### src/rtl/cache_refill_if.sv
// Cache-side and memory-side signals of the single-line refill controller.
// The controller connects through master; the cache/memory environment through slave.
interface cache_refill_if;
    logic        miss;
    logic [31:0] miss_addr;
    logic        stall;
    logic        refill;
    logic [31:0] refill_addr;
    logic [31:0] refill_data;
    logic [3:0]  refill_wen;
    logic        mem_arvalid;
    logic [31:0] mem_araddr;
    logic        mem_arready;
    logic        mem_rvalid;
    logic [31:0] mem_rdata;
    logic [1:0]  mem_rresp;
    logic        mem_rready;
    logic        bus_err;

    modport master (
        input  miss, miss_addr, mem_arready, mem_rvalid, mem_rdata, mem_rresp,
        output stall, refill, refill_addr, refill_data, refill_wen,
               mem_arvalid, mem_araddr, mem_rready, bus_err
    );

    modport slave (
        output miss, miss_addr, mem_arready, mem_rvalid, mem_rdata, mem_rresp,
        input  stall, refill, refill_addr, refill_data, refill_wen,
               mem_arvalid, mem_araddr, mem_rready, bus_err
    );
endinterface

### src/rtl/cache_refill_ctrl.sv
// Single-outstanding cache line refill controller: one word read per miss,
// one-cycle refill strobe, saturating miss and bus-error counters.
module cache_refill_ctrl #(
    parameter int ERR_CNT_W = 16
) (
    input  logic                 clk,
    input  logic                 reset,
    cache_refill_if.master       bus,
    output logic [31:0]          miss_cnt,
    output logic [ERR_CNT_W-1:0] err_cnt
);
    localparam logic [2:0] IDLE   = 3'd0;
    localparam logic [2:0] REQ    = 3'd1;
    localparam logic [2:0] RESP   = 3'd2;
    localparam logic [2:0] REFILL = 3'd3;
    localparam logic [2:0] DONE   = 3'd4;

    logic [2:0]           state_q, state_d;
    logic [31:0]          addr_q, addr_d;
    logic [31:0]          data_q, data_d;
    logic                 err_q, err_d;
    logic [31:0]          miss_cnt_q, miss_cnt_d;
    logic [ERR_CNT_W-1:0] err_cnt_q, err_cnt_d;

    function automatic logic [31:0] sat_inc_miss(input logic [31:0] v);
        return (&v) ? v : v + 32'd1;
    endfunction

    function automatic logic [ERR_CNT_W-1:0] sat_inc_err(input logic [ERR_CNT_W-1:0] v);
        return (&v) ? v : v + {{(ERR_CNT_W-1){1'b0}}, 1'b1};
    endfunction

    always_comb begin
        state_d    = state_q;
        addr_d     = addr_q;
        data_d     = data_q;
        err_d      = err_q;
        miss_cnt_d = miss_cnt_q;
        err_cnt_d  = err_cnt_q;
        case (state_q)
            IDLE: begin
                if (bus.miss) begin
                    addr_d     = bus.miss_addr & 32'hFFFF_FFFC;
                    miss_cnt_d = sat_inc_miss(miss_cnt_q);
                    state_d    = REQ;
                end
            end
            REQ: begin
                if (bus.mem_arready) state_d = RESP;
            end
            RESP: begin
                if (bus.mem_rvalid) begin
                    if (bus.mem_rresp == 2'b00) begin
                        data_d  = bus.mem_rdata;
                        state_d = REFILL;
                    end else begin
                        // Failed read skips the refill; the flag marks the DONE cycle.
                        err_d     = 1'b1;
                        err_cnt_d = sat_inc_err(err_cnt_q);
                        state_d   = DONE;
                    end
                end
            end
            REFILL: state_d = DONE;
            DONE: begin
                err_d   = 1'b0;
                state_d = IDLE;
            end
            default: state_d = IDLE;
        endcase
    end

    always_ff @(posedge clk) begin
        if (reset) begin
            state_q    <= IDLE;
            addr_q     <= '0;
            data_q     <= '0;
            err_q      <= 1'b0;
            miss_cnt_q <= '0;
            err_cnt_q  <= '0;
        end else begin
            state_q    <= state_d;
            addr_q     <= addr_d;
            data_q     <= data_d;
            err_q      <= err_d;
            miss_cnt_q <= miss_cnt_d;
            err_cnt_q  <= err_cnt_d;
        end
    end

    // DONE drops stall so the cache re-lookup sees the freshly written line.
    assign bus.stall       = ((state_q != IDLE) && (state_q != DONE)) ||
                             ((state_q == IDLE) && bus.miss);
    assign bus.mem_arvalid = (state_q == REQ);
    assign bus.mem_araddr  = (state_q == REQ) ? addr_q : '0;
    assign bus.mem_rready  = (state_q == RESP);
    assign bus.refill      = (state_q == REFILL);
    assign bus.refill_addr = (state_q == REFILL) ? addr_q : '0;
    assign bus.refill_data = (state_q == REFILL) ? data_q : '0;
    assign bus.refill_wen  = (state_q == REFILL) ? 4'hF : 4'h0;
    assign bus.bus_err     = (state_q == DONE) && err_q;
    assign miss_cnt        = miss_cnt_q;
    assign err_cnt         = err_cnt_q;
endmodule
### src/flat_wrapper.sv
// flat-port wrapper written by rule: the top's interface ports become plain ports
module cache_refill_ctrl_flat 
#(
    parameter int ERR_CNT_W = 16
)
  (clk, reset, miss_cnt, err_cnt, bus_miss, bus_miss_addr, bus_mem_arready, bus_mem_rvalid, bus_mem_rdata, bus_mem_rresp, bus_stall, bus_refill, bus_refill_addr, bus_refill_data, bus_refill_wen, bus_mem_arvalid, bus_mem_araddr, bus_mem_rready, bus_bus_err);
  cache_refill_if bus_i ();
  input  logic clk;
  input  logic reset;
  output logic [31:0] miss_cnt;
  output logic [ERR_CNT_W-1:0] err_cnt;
  input wire logic [$bits(bus_i.miss)-1:0] bus_miss;
  input wire logic [$bits(bus_i.miss_addr)-1:0] bus_miss_addr;
  input wire logic [$bits(bus_i.mem_arready)-1:0] bus_mem_arready;
  input wire logic [$bits(bus_i.mem_rvalid)-1:0] bus_mem_rvalid;
  input wire logic [$bits(bus_i.mem_rdata)-1:0] bus_mem_rdata;
  input wire logic [$bits(bus_i.mem_rresp)-1:0] bus_mem_rresp;
  output wire logic [$bits(bus_i.stall)-1:0] bus_stall;
  output wire logic [$bits(bus_i.refill)-1:0] bus_refill;
  output wire logic [$bits(bus_i.refill_addr)-1:0] bus_refill_addr;
  output wire logic [$bits(bus_i.refill_data)-1:0] bus_refill_data;
  output wire logic [$bits(bus_i.refill_wen)-1:0] bus_refill_wen;
  output wire logic [$bits(bus_i.mem_arvalid)-1:0] bus_mem_arvalid;
  output wire logic [$bits(bus_i.mem_araddr)-1:0] bus_mem_araddr;
  output wire logic [$bits(bus_i.mem_rready)-1:0] bus_mem_rready;
  output wire logic [$bits(bus_i.bus_err)-1:0] bus_bus_err;
  assign bus_i.miss = bus_miss;
  assign bus_i.miss_addr = bus_miss_addr;
  assign bus_i.mem_arready = bus_mem_arready;
  assign bus_i.mem_rvalid = bus_mem_rvalid;
  assign bus_i.mem_rdata = bus_mem_rdata;
  assign bus_i.mem_rresp = bus_mem_rresp;
  assign bus_stall = bus_i.stall;
  assign bus_refill = bus_i.refill;
  assign bus_refill_addr = bus_i.refill_addr;
  assign bus_refill_data = bus_i.refill_data;
  assign bus_refill_wen = bus_i.refill_wen;
  assign bus_mem_arvalid = bus_i.mem_arvalid;
  assign bus_mem_araddr = bus_i.mem_araddr;
  assign bus_mem_rready = bus_i.mem_rready;
  assign bus_bus_err = bus_i.bus_err;
  cache_refill_ctrl #(.ERR_CNT_W(ERR_CNT_W)) u_core (.clk(clk), .reset(reset), .bus(bus_i), .miss_cnt(miss_cnt), .err_cnt(err_cnt));
endmodule
### config.mk
export PLATFORM = ihp-sg13g2
export DESIGN_NAME = cache_refill_ctrl_flat
export DESIGN_NICKNAME = d
export VERILOG_FILES = /design/src/rtl/cache_refill_if.sv /design/src/rtl/cache_refill_ctrl.sv /design/src/flat_wrapper.sv
export SDC_FILE = /design/constraint.sdc
export NUM_CORES = 1
export LEC_CHECK = 0
export BUFFER_PORTS_ARGS = -buffer_cell sg13g2_buf_2
export CORE_ASPECT_RATIO = 2
export CORE_MARGIN = 20
export CORE_UTILIZATION = 53
export CTS_BUF_LIST = sg13g2_buf_2
export DETAILED_ROUTE_END_ITERATION = 10
export HOLD_SLACK_MARGIN = 0.15
export PLACE_DENSITY = 0.8
export SLEW_MARGIN = 30
export SYNTH_ARGS = -nofsm -noshare
export SYNTH_HDL_FRONTEND = slang
export SYNTH_SLANG_ARGS = --single-unit
### constraint.sdc
create_clock -name clk -period 1.8 [get_ports clk]
set_input_delay 0 -clock clk [delete_from_list [all_inputs] [get_ports clk]]
set_output_delay 0 -clock clk [all_outputs]
set_load 0.02 [all_outputs]
; Word level (Yosys, flattened, before mapping)
; Cells that the tools add are included.
[word_totals]
reg_bits = 114
[op_classes]
reduce_logical = 16
bitwise = 3
mux = 12
addsub = 2
eq_ne = 9
[ops]
columns = op, count
row1 = two-way mux 32 bit, 3
row2 = "adder 32 x 1 -> 32 bit, second input constant", 1
row3 = AND reduction 32 bit, 1
row4 = "adder 16 x 1 -> 16 bit, second input constant", 1
row5 = AND reduction 16 bit, 1
row6 = two-way mux 3 bit, 4
row7 = case mux 3 bit (4 select lines), 1
row8 = AND reduction 3 bit, 4
row9 = "!= test 2 bit, second input constant", 4
row10 = "== test 3 x 2 -> 1 bit, second input constant", 2
row11 = two-way mux 4 bit, 1
row12 = AND reduction 4 bit, 1
row13 = "== test 3 x 1 -> 1 bit, second input constant", 1
row14 = "== test 3 bit, second input constant", 1
row15 = logical AND 1 bit, 3
row16 = logical NOT 3 bit, 1
row17 = "!= test 3 bit, second input constant", 1
row18 = NOT 1 bit, 3
row19 = nonzero test 3 bit, 1
row20 = logical NOT 2 bit, 1
row21 = two-way mux 1 bit, 2
row22 = case mux 1 bit (2 select lines), 1
row23 = AND reduction 2 bit, 1
row24 = nonzero test 2 bit, 1
row25 = logical OR 1 bit, 1

; Depth between registers and ports, before layout
; Gate-level depths: netlist of the first run.
[depth]
ltp_word = 4
depth_mapped = 9
mapped_depth_nobuf = 5

; Worst setup path after synthesis of the first run
; OpenSTA, ideal clock, no wires.
[synth_path]
path_type = flip-flop to flip-flop
start = register u_core.miss_cnt_q[7], in the netlist u_core.miss_cnt[7]
end = register u_core.miss_cnt_q[19], in the netlist u_core.miss_cnt[19]
path_stages_with_launch = 8
period_less_slack_ns = 1.325
slack_ns = 0.475
t_arrival_ns = 1.203
required_time_ns = 1.678
cell_sequence = dfrbpq_1 and4_1 buf_2 and4_1 nand3_1 buf_2 nor3_2 mux2_1
[synth_between]
elab_chain_len = 3
[synth_lines]
columns = item, line
row1 = from (decl), cache_refill_ctrl.sv:22  ; logic [31:0] miss_cnt_q, miss_cnt_d;
row2 = from (signal assigned), cache_refill_ctrl.sv:86  ; miss_cnt_q <= miss_cnt_d;
row3 = "parallel branches: the longest is 3 deep, another holds adder 32 x 1 -> 32 bit", --
; Several ways; the timed one is not identified.
; A chain may end at the register's enable or synchronous reset.

; Worst setup path in the final report of the first run
[layout_path]
start = register u_core.state_q[1]
end = register u_core.addr_q[31]
[layout_between]
elab_chain_len = 2
[layout_lines]
columns = item, line
row1 = from (decl), cache_refill_ctrl.sv:18  ; logic [2:0] state_q, state_d;
row2 = from (signal assigned), cache_refill_ctrl.sv:82  ; state_q <= state_d;
row3 = logical NOT 3 bit, cache_refill_ctrl.sv:40  ; case (state_q)
row4 = AND reduction 2 bit (no source line), --
row5 = to (signal assigned), cache_refill_ctrl.sv:83  ; addr_q <= addr_d;
row6 = to (decl), cache_refill_ctrl.sv:19  ; logic [31:0] addr_q, addr_d;
; No other way between the ends.

==> results of run 1 <==
-- worst max-delay path, cell delays in order, from the launching register on --
cell                  delay (ps)
sg13g2_dfrbpq_1              250
sg13g2_nor3_2                180
sg13g2_and2_1                210
sg13g2_nand2_1                80
sg13g2_dlygate4sd3_1         390
sg13g2_a21oi_1                90
sg13g2_dlygate4sd3_1         390
-- through the flow --
step                std cells  TNS [ps]  worst slack, ps  hold slack [ps]  total power, uW
floorplan                 855         0            475.3            105.8             4203
global placement         1075         0            323.7            168.8             4450
detailed placement       1075         0            308.2            172.0             4464
CTS                      1305         0            94.93            150.9             5936
global route             1309    -5.408           -5.408            211.2             6319
finish                   1309         0            82.37            255.0             6108
-- cell families (layout without fill, tap and decap cells) --
kind of cell              after synthesis  in the layout
and+or+nand+nor                       403            403
DFF                                   114            114
AOI/OAI and AO/OA                     111            111
buffers and inverters                  87            541
muxes                                  18             18
xor gates and xnor gates                4              4
other                                   2            118
-- flip-flops by register name, indices dropped and copies added, names as in the netlist --
name             flops
u_core.data_q       32
u_core.err_q         1
u_core.err_cnt      16
u_core.addr_q       30
u_core.miss_cnt     32
u_core.state_q       3
-- Yosys cell counts, drive strengths merged, types with 12 or more instances --
cell | n | area, um2
or3 | 13 | 166.9
buf | 62 | 511.7
nor2 | 41 | 297.6
and2 | 99 | 898.1
o21ai | 18 | 163.3
nand3 | 12 | 108.9
a21oi | 88 | 803.8
nand2 | 146 | 1060
inv | 23 | 125.2
nor2b | 19 | 176.0
dfrbpq | 114 | 5585
nand4 | 17 | 185.1
mux2 | 18 | 326.6
nor3 | 23 | 252.2
-- metal layers --
layer	track usage, %	vias to the layer above
Metal5	0	-
Metal4	0.9211	4
Metal3	17.75	417
Metal2	38.31	3518
Metal1	-	3536
-- what timing repair did --
action / 4_1_cts / 5_1_grt
resized for setup: 0 / 8
hold buffers: 167 / 1
setup buffers: 0 / 3
endpoints found under the hold margin: 105 / 1
endpoints found under the setup margin: 0 / 21
-- final cells by class --
cell class,instances,area [um2],share of cell area [%]
clock inverter,14,76.20,0.4403
clock buffer,49,444.5,2.569
sequential,114,5585,32.27
multi-input combinational,536,4988,28.82
timing repair buffer,455,5231,30.23
tie,118,856.4,4.949
inverter,23,125.2,0.7234
-- path summary, 6_finish.rpt --
check | start | end | slack [ps] | cells after the start
worst max register to register | u_core.state_q[1] | u_core.addr_q[31] | 80 | 6
worst min-delay path | reset | u_core.miss_cnt[21] | 260 | 4
worst min register to register | u_core.data_q[7] | u_core.data_q[7] | 320 | 2
worst max-delay path | u_core.state_q[1] | u_core.addr_q[31] | 80 | 6
-- power groups by stage --
stage / clock (uW) / sequential (uW) / combinational (uW)
6_report: 1310 / 3690 / 1110
5_1_grt: 1430 / 3690 / 1200
4_1_cts: 1250 / 3680 / 1010
3_5_place_dp: 0 / 3730 / 735
3_3_place_gp: 0 / 3720 / 727
2_1_floorplan: 0 / 3700 / 499
==> key figures, run 1 <==
Worst hold path
  – Path category of the worst min-delay check: in2reg

Floorplanning
  – Top-level port count: 224
  – Initial Utilization: 54.65%
  – Die Footprint: 35180 um2
  – Rows: 53
  – Vertical extent of the die: 246 um
  – Floorplan die width: 143 um
  – Core ar.: 20580 um2
  – Tapcells inserted: 0

Setup path
  – WP data required: 2090 ps
  – Largest fanout on the critical path: 8
  – Data arrival at the endpoint of the critical path: 2000 ps
  – Setup crit end kind: register
  – Critical path class: reg2reg
  – Type of element launching the critical path: register

Yosys
  – Number of warnings reported in the yosys synthesis log: 1
  – Basic-gate share of the synthesized area counting and, or, nand and nor cells: 31.66%
  – Count of state elements after synthesis: 114
  – Gate Count Post-Synth: 739
  – Parity-gate share of the synthesized area counting xor and xnor cells: 0.5163%
  – Cell area after technology mapping: 11250 um2
  – Count of different cell masters after synthesis: 34
  – Portion of the post-synthesis area used by sequential elements: 49.66%
  – Primary flip-flop cell chosen by synthesis mapping: sg13g2_dfrbpq_1
  – Post-synthesis mux area share: 2.904%
  – Avg Synthesized Cell Area: 15.22 um2
  – Main combinational cell family by area after synthesis: simple AND/OR/NAND/NOR gates
  – Share of the synthesized area in compound gates (AO/OA/AOI/OAI): 9.212%

Finish
  – Most used cells in the layout excluding fill and tap cells: 272 x sg13g2_buf_2, 168 x sg13g2_dlygate4sd3_1, 146 x sg13g2_nand2_1, 114 x sg13g2_dfrbpq_1, 114 x sg13g2_tiehi
  – Relative area change from synthesis to final layout: 53.89%
  – Summed area of non-filler cells in the final layout: 17310 um2
  – Fill count: 732
  – Share of layout cells above drive strength 1: 21.93%
  – Number of inserted diodes: 0
  – NumNets Final: 1368
  – Most common cell after layout, fill and taps aside: sg13g2_buf_2
  – Utilization after layout: 84.09%

Power and ir drop
  – Leakage power: 0.3515 uW
  – Sequential group share of total power: 60.4%
  – Net switching power of the design: 1426 uW
  – Combinational fraction of design power: 18.2%
  – Net Sw Frac: 23.34%
  – Pwr per Cell Area: 352.9 nW/um2
  – Part of the power in the clock network: 21.4%
  – Cell internal power dissipation: 4682 uW
  – VDD IR-drop max: 4.849 mV

Clock tree
  – TritonCTS Buffers: 49
  – CTS sink cnt: 114
  – Clock latency on the worst-skew pair: 430 ps
  – Clock slew at the register clock pins of the worst setup and hold paths: 60 ps
  – CTS tree: built
  – Maximum root-to-sink buffer count: 3
  – CTS H-Tree Depth: 5
  – Clk Tree Root Cell: sg13g2_buf_2

Drt
  – DR WL Metal4: 2582 um
  – Per-cell via count in the routed design: 5.710
  – DRC violations left: 0
  – Highest routed metal layer: Metal5
  – Number of search-and-repair iterations in the first detailed-routing pass: 4
  – Routed length on Metal3: 13720 um
  – Wire length on Metal2: 19450 um
  – Post-detailed-routing wire length: 35770 um
  – Via count: 7475
  – Wire per inst: 27.32 um
  – Number of routed nets with antenna violations: 0
  – Number of design-rule violations left by the first detailed-router iteration: 655

STA
  – Final number of hold-violating endpoints: 0
  – Final setup violation count: 0
  – Pins over their fanout limit: 1
  – Normalized max-slew margin: 85.72%
  – Max-slew violations: 0
  – Final worst-path cycle share: 95.42%
  – Actual slew at the worst max-slew pin: 358.2 ps
  – Min cycle time layout: 1718 ps
  – Top achievable clock speed: 582.2 MHz
  – Setup clock skew after layout: 20.59 ps

Global route
  – GR Overflow Total: 0
  – Initial antenna violation count: 0
  – Via count of the first global-routing pass: 7227
  – Global-route wire length before repair: 53550 um
  – Tot GR Track Use: 13.72%
  – Largest net degree at the start of global routing: 17

Placed design
  – Total half-perimeter wirelength after legalization and detailed placement: 21340 um
  – Count of input and output buffers: 217
  – Routability-driven placement congestion ratio: 0.5382
  – Dpl cell area: 14010 um2

Run status
  – Violations in the final reports: max-fanout violations
  – Run status: finished, violations left

Job
  – Number of maximum-capacitance constraint violations: 0
No activity file was read; power rests on OpenSTA's default activity.
==> inputs of run 2 (changes only) <==
- CELL_PAD_IN_SITES_DETAIL_PLACEMENT: unset -> 0
- CELL_PAD_IN_SITES_GLOBAL_PLACEMENT: unset -> 1
- CORE_UTILIZATION: 53 -> 41
- PLACE_DENSITY: 0.8 -> 0.81
==> run 2 against run 1 <==
  * Highest routed layer is now Metal4
  * Cell count fell by 1.4%
  * Critical path type unchanged
  * Sequential share of layout area rose by 0.47 points
  * Combinational power fell by 11%
  * Largest cell class unchanged
  * The run still ends with max-fanout violations unresolved
  * Die area rose by 22%
==> key figures, run 2 (synthesis results as in run 1) <==
Power and ir drop
  – Leakage power: 0.7163 uW (+100%)
  – VDD IR-drop max: 6.286 mV (+30%)
  – Power after layout: 5955 uW (-2.5%)
  – Pwr per Cell Area: 349.1 nW/um2 (-1.1%)

Drt
  – DRC violations left: 0 (unchanged)
  – Per-cell via count in the routed design: 5.106 (-11%)
  – Number of routed nets with antenna violations: 0 (unchanged)
  – Wire length on Metal2: 17120 um (-12%)
  – DR WL Metal4: 571 um (-78%)
  – Wire per inst: 23.76 um (-13%)
  – Number of search-and-repair iterations in the first detailed-routing pass: 4 (unchanged)
  – Post-detailed-routing wire length: 30670 um (-14%)
  – Number of design-rule violations left by the first detailed-router iteration: 308 (-53%)
  – Routed length on Metal3: 12980 um (-5.4%)
  – Via count: 6592 (-12%)
  – Highest routed metal layer: Metal4

Global route
  – Tot GR Track Use: 9.448% (-4.3 points)
  – Largest net degree at the start of global routing: 17 (unchanged)
  – Global-route wire length before repair: 46120 um (-14%)
  – Via count of the first global-routing pass: 6619 (-8.4%)
  – GR Overflow Total: 0 (unchanged)
  – Initial antenna violation count: 0 (unchanged)

Worst hold path
  – Worst Hold Path Cells: 4 (unchanged)
  – Path category of the worst min-delay check: in2reg
  – Origin of the worst min-delay path: reset
  – Worst min-delay path endpoint: u_core.miss_cnt[19]

Clock tree
  – CTS H-Tree Depth: 5 (unchanged)
  – Clk Tree Root Cell: sg13g2_buf_2
  – CTS tree: built
  – Clock slew at the register clock pins of the worst setup and hold paths: 60 ps (about the same)
  – Clock latency on the worst-skew pair: 430 ps (about the same)
  – CTS sink cnt: 114 (unchanged)
  – Maximum root-to-sink buffer count: 3 (unchanged)
  – TritonCTS Buffers: 49 (unchanged)

Job
  – Number of maximum-capacitance constraint violations: 0 (unchanged)

STA
  – Final setup violation count: 0 (unchanged)
  – Actual slew at the worst max-slew pin: 368.1 ps (+9.966 ps)
  – Final number of hold-violating endpoints: 0 (unchanged)
  – Top achievable clock speed: 609.8 MHz (+4.7%)
  – Pins over their fanout limit: 1 (unchanged)
  – Min cycle time layout: 1640 ps (-77.76 ps)
  – Final worst-path cycle share: 91.10% (-4.3 points)
  – Max-slew violations: 0 (unchanged)
  – Setup tns final: 0 ps (unchanged)
  – Normalized max-slew margin: 85.32% (-0.40 points)
  – Unrepaired setup endpoints after global routing: false
  – Setup clock skew after layout: 16.61 ps (-3.979 ps)

Floorplanning
  – Top-level port count: 224 (unchanged)
  – Tapcells inserted: 0 (unchanged)
  – Rows: 61 (+15%)
  – Floorplan die width: 157.1 um (+9.9%)
  – Initial Utilization: 41.81% (-13 points)
  – Core ar.: 26890 um2 (+31%)
  – Vertical extent of the die: 274.2 um (+11%)
  – Die Footprint: 43080 um2 (+22%)

Finish
  – Share of layout cells above drive strength 1: 21.92% (about the same)
  – Relative area change from synthesis to final layout: 51.68%
  – Most used cells in the layout excluding fill and tap cells: 270 x sg13g2_buf_2, 156 x sg13g2_dlygate4sd3_1, 146 x sg13g2_nand2_1, 114 x sg13g2_dfrbpq_1, 114 x sg13g2_tiehi
  – NumNets Final: 1350 (-1.3%)
  – Most common cell after layout, fill and taps aside: sg13g2_buf_2
  – Utilization after layout: 63.42% (-21 points)
  – Number of inserted diodes: 0 (unchanged)

Setup path
  – R2R Path End: u_core.data_q[7]
  – Data arrival at the endpoint of the critical path: 1920 ps (-80 ps)
  – Critical path class: reg2reg
  – Worst Reg-to-Reg Cells: 7 (+1)
  – Type of element launching the critical path: register
  – Setup crit end kind: register
  – Largest fanout on the critical path: 8 (unchanged)
  – Worst reg2reg setup slack: 160 ps (+80 ps)
  – Source of the worst register-to-register timing path: u_core.state_q[2]
  – WP data required: 2080 ps (about the same)

Run status
  – Violations in the final reports: max-fanout violations
  – Run status: finished, violations left

Placed design
  – Routability-driven placement congestion ratio: 0.5205 (-3.3%)
  – Count of input and output buffers: 217 (unchanged)
  – Total half-perimeter wirelength after legalization and detailed placement: 21990 um (+3.1%)
## run 2: changes by cell type in the layout (fill, tap and decap cells not counted), sizes merged
cell,before,now
dlygate4sd3,168,156
buf,336,330
## run 2: worst max-delay path, cell delays in order, from the launching register on
cell                  delay [ps]
sg13g2_dfrbpq_1              240
sg13g2_nor2_1                100
sg13g2_and2_1                170
sg13g2_and3_2                240
sg13g2_buf_1                 160
sg13g2_nand2_1                80
sg13g2_dlygate4sd3_1         390
sg13g2_a21oi_1               110
## run 2: what timing repair did
| item | 4_1_cts | 5_1_grt |
|---|---|---|
| hold buffers | 156 | 0 |
| setup buffers | 0 | 0 |
| gates resized for setup | 0 | 4 |
| endpoints found under the hold margin | 106 | 0 |
| setup endpoints to repair | 0 | 48 |
## run 2: metrics by stage
stage               instance area [um2]  std cells  worst slack, ps  hold slack (ps)
finish                            17060       1291            160.1            220.9
global route                      17060       1291            20.74            171.7
CTS                               17050       1291            108.7            199.5
detailed placement                13980       1072            295.5            175.2
global placement                  13980       1072            311.4            171.7
floorplan                         12090        855            475.3            105.8
## run 2: power breakdown
part | internal [uW] | total, uW | switching [uW]
logic | 472 | 988 | 516
registers | 3600 | 3680 | 76.3
clock network | 557 | 1290 | 732
## run 2: how the worst max path moves through the flow
stage                             from                   to  slack (ps)  depth (start not counted)
floorplan           u_core.miss_cnt[7]  u_core.miss_cnt[19]         480                          7
global placement     u_core.state_q[1]  u_core.miss_cnt[28]         310                          6
detailed placement   u_core.state_q[1]  u_core.miss_cnt[28]         300                          6
finish               u_core.state_q[2]     u_core.data_q[7]         160                          7
CTS                  u_core.state_q[0]    bus_mem_araddr[7]         110                          7
global route         u_core.state_q[0]  bus_refill_data[13]          20                          6
## run 2: area by class of cell
cell class / count / area (um2)
clock buffer: 49 / 444.5
clock inverter: 14 / 76.20
fill: 1456 / 9838
inverter: 23 / 125.2
multi-input combinational: 536 / 4982
sequential: 114 / 5585
tie: 118 / 856.4
timing repair buffer: 437 / 4988
## run 2: per-layer routing
layer	vias to the layer above	track usage, %
Metal1	3500	-
Metal2	3005	25.15
Metal3	87	13.55
Metal4	0	0.2055
Metal5	-	0
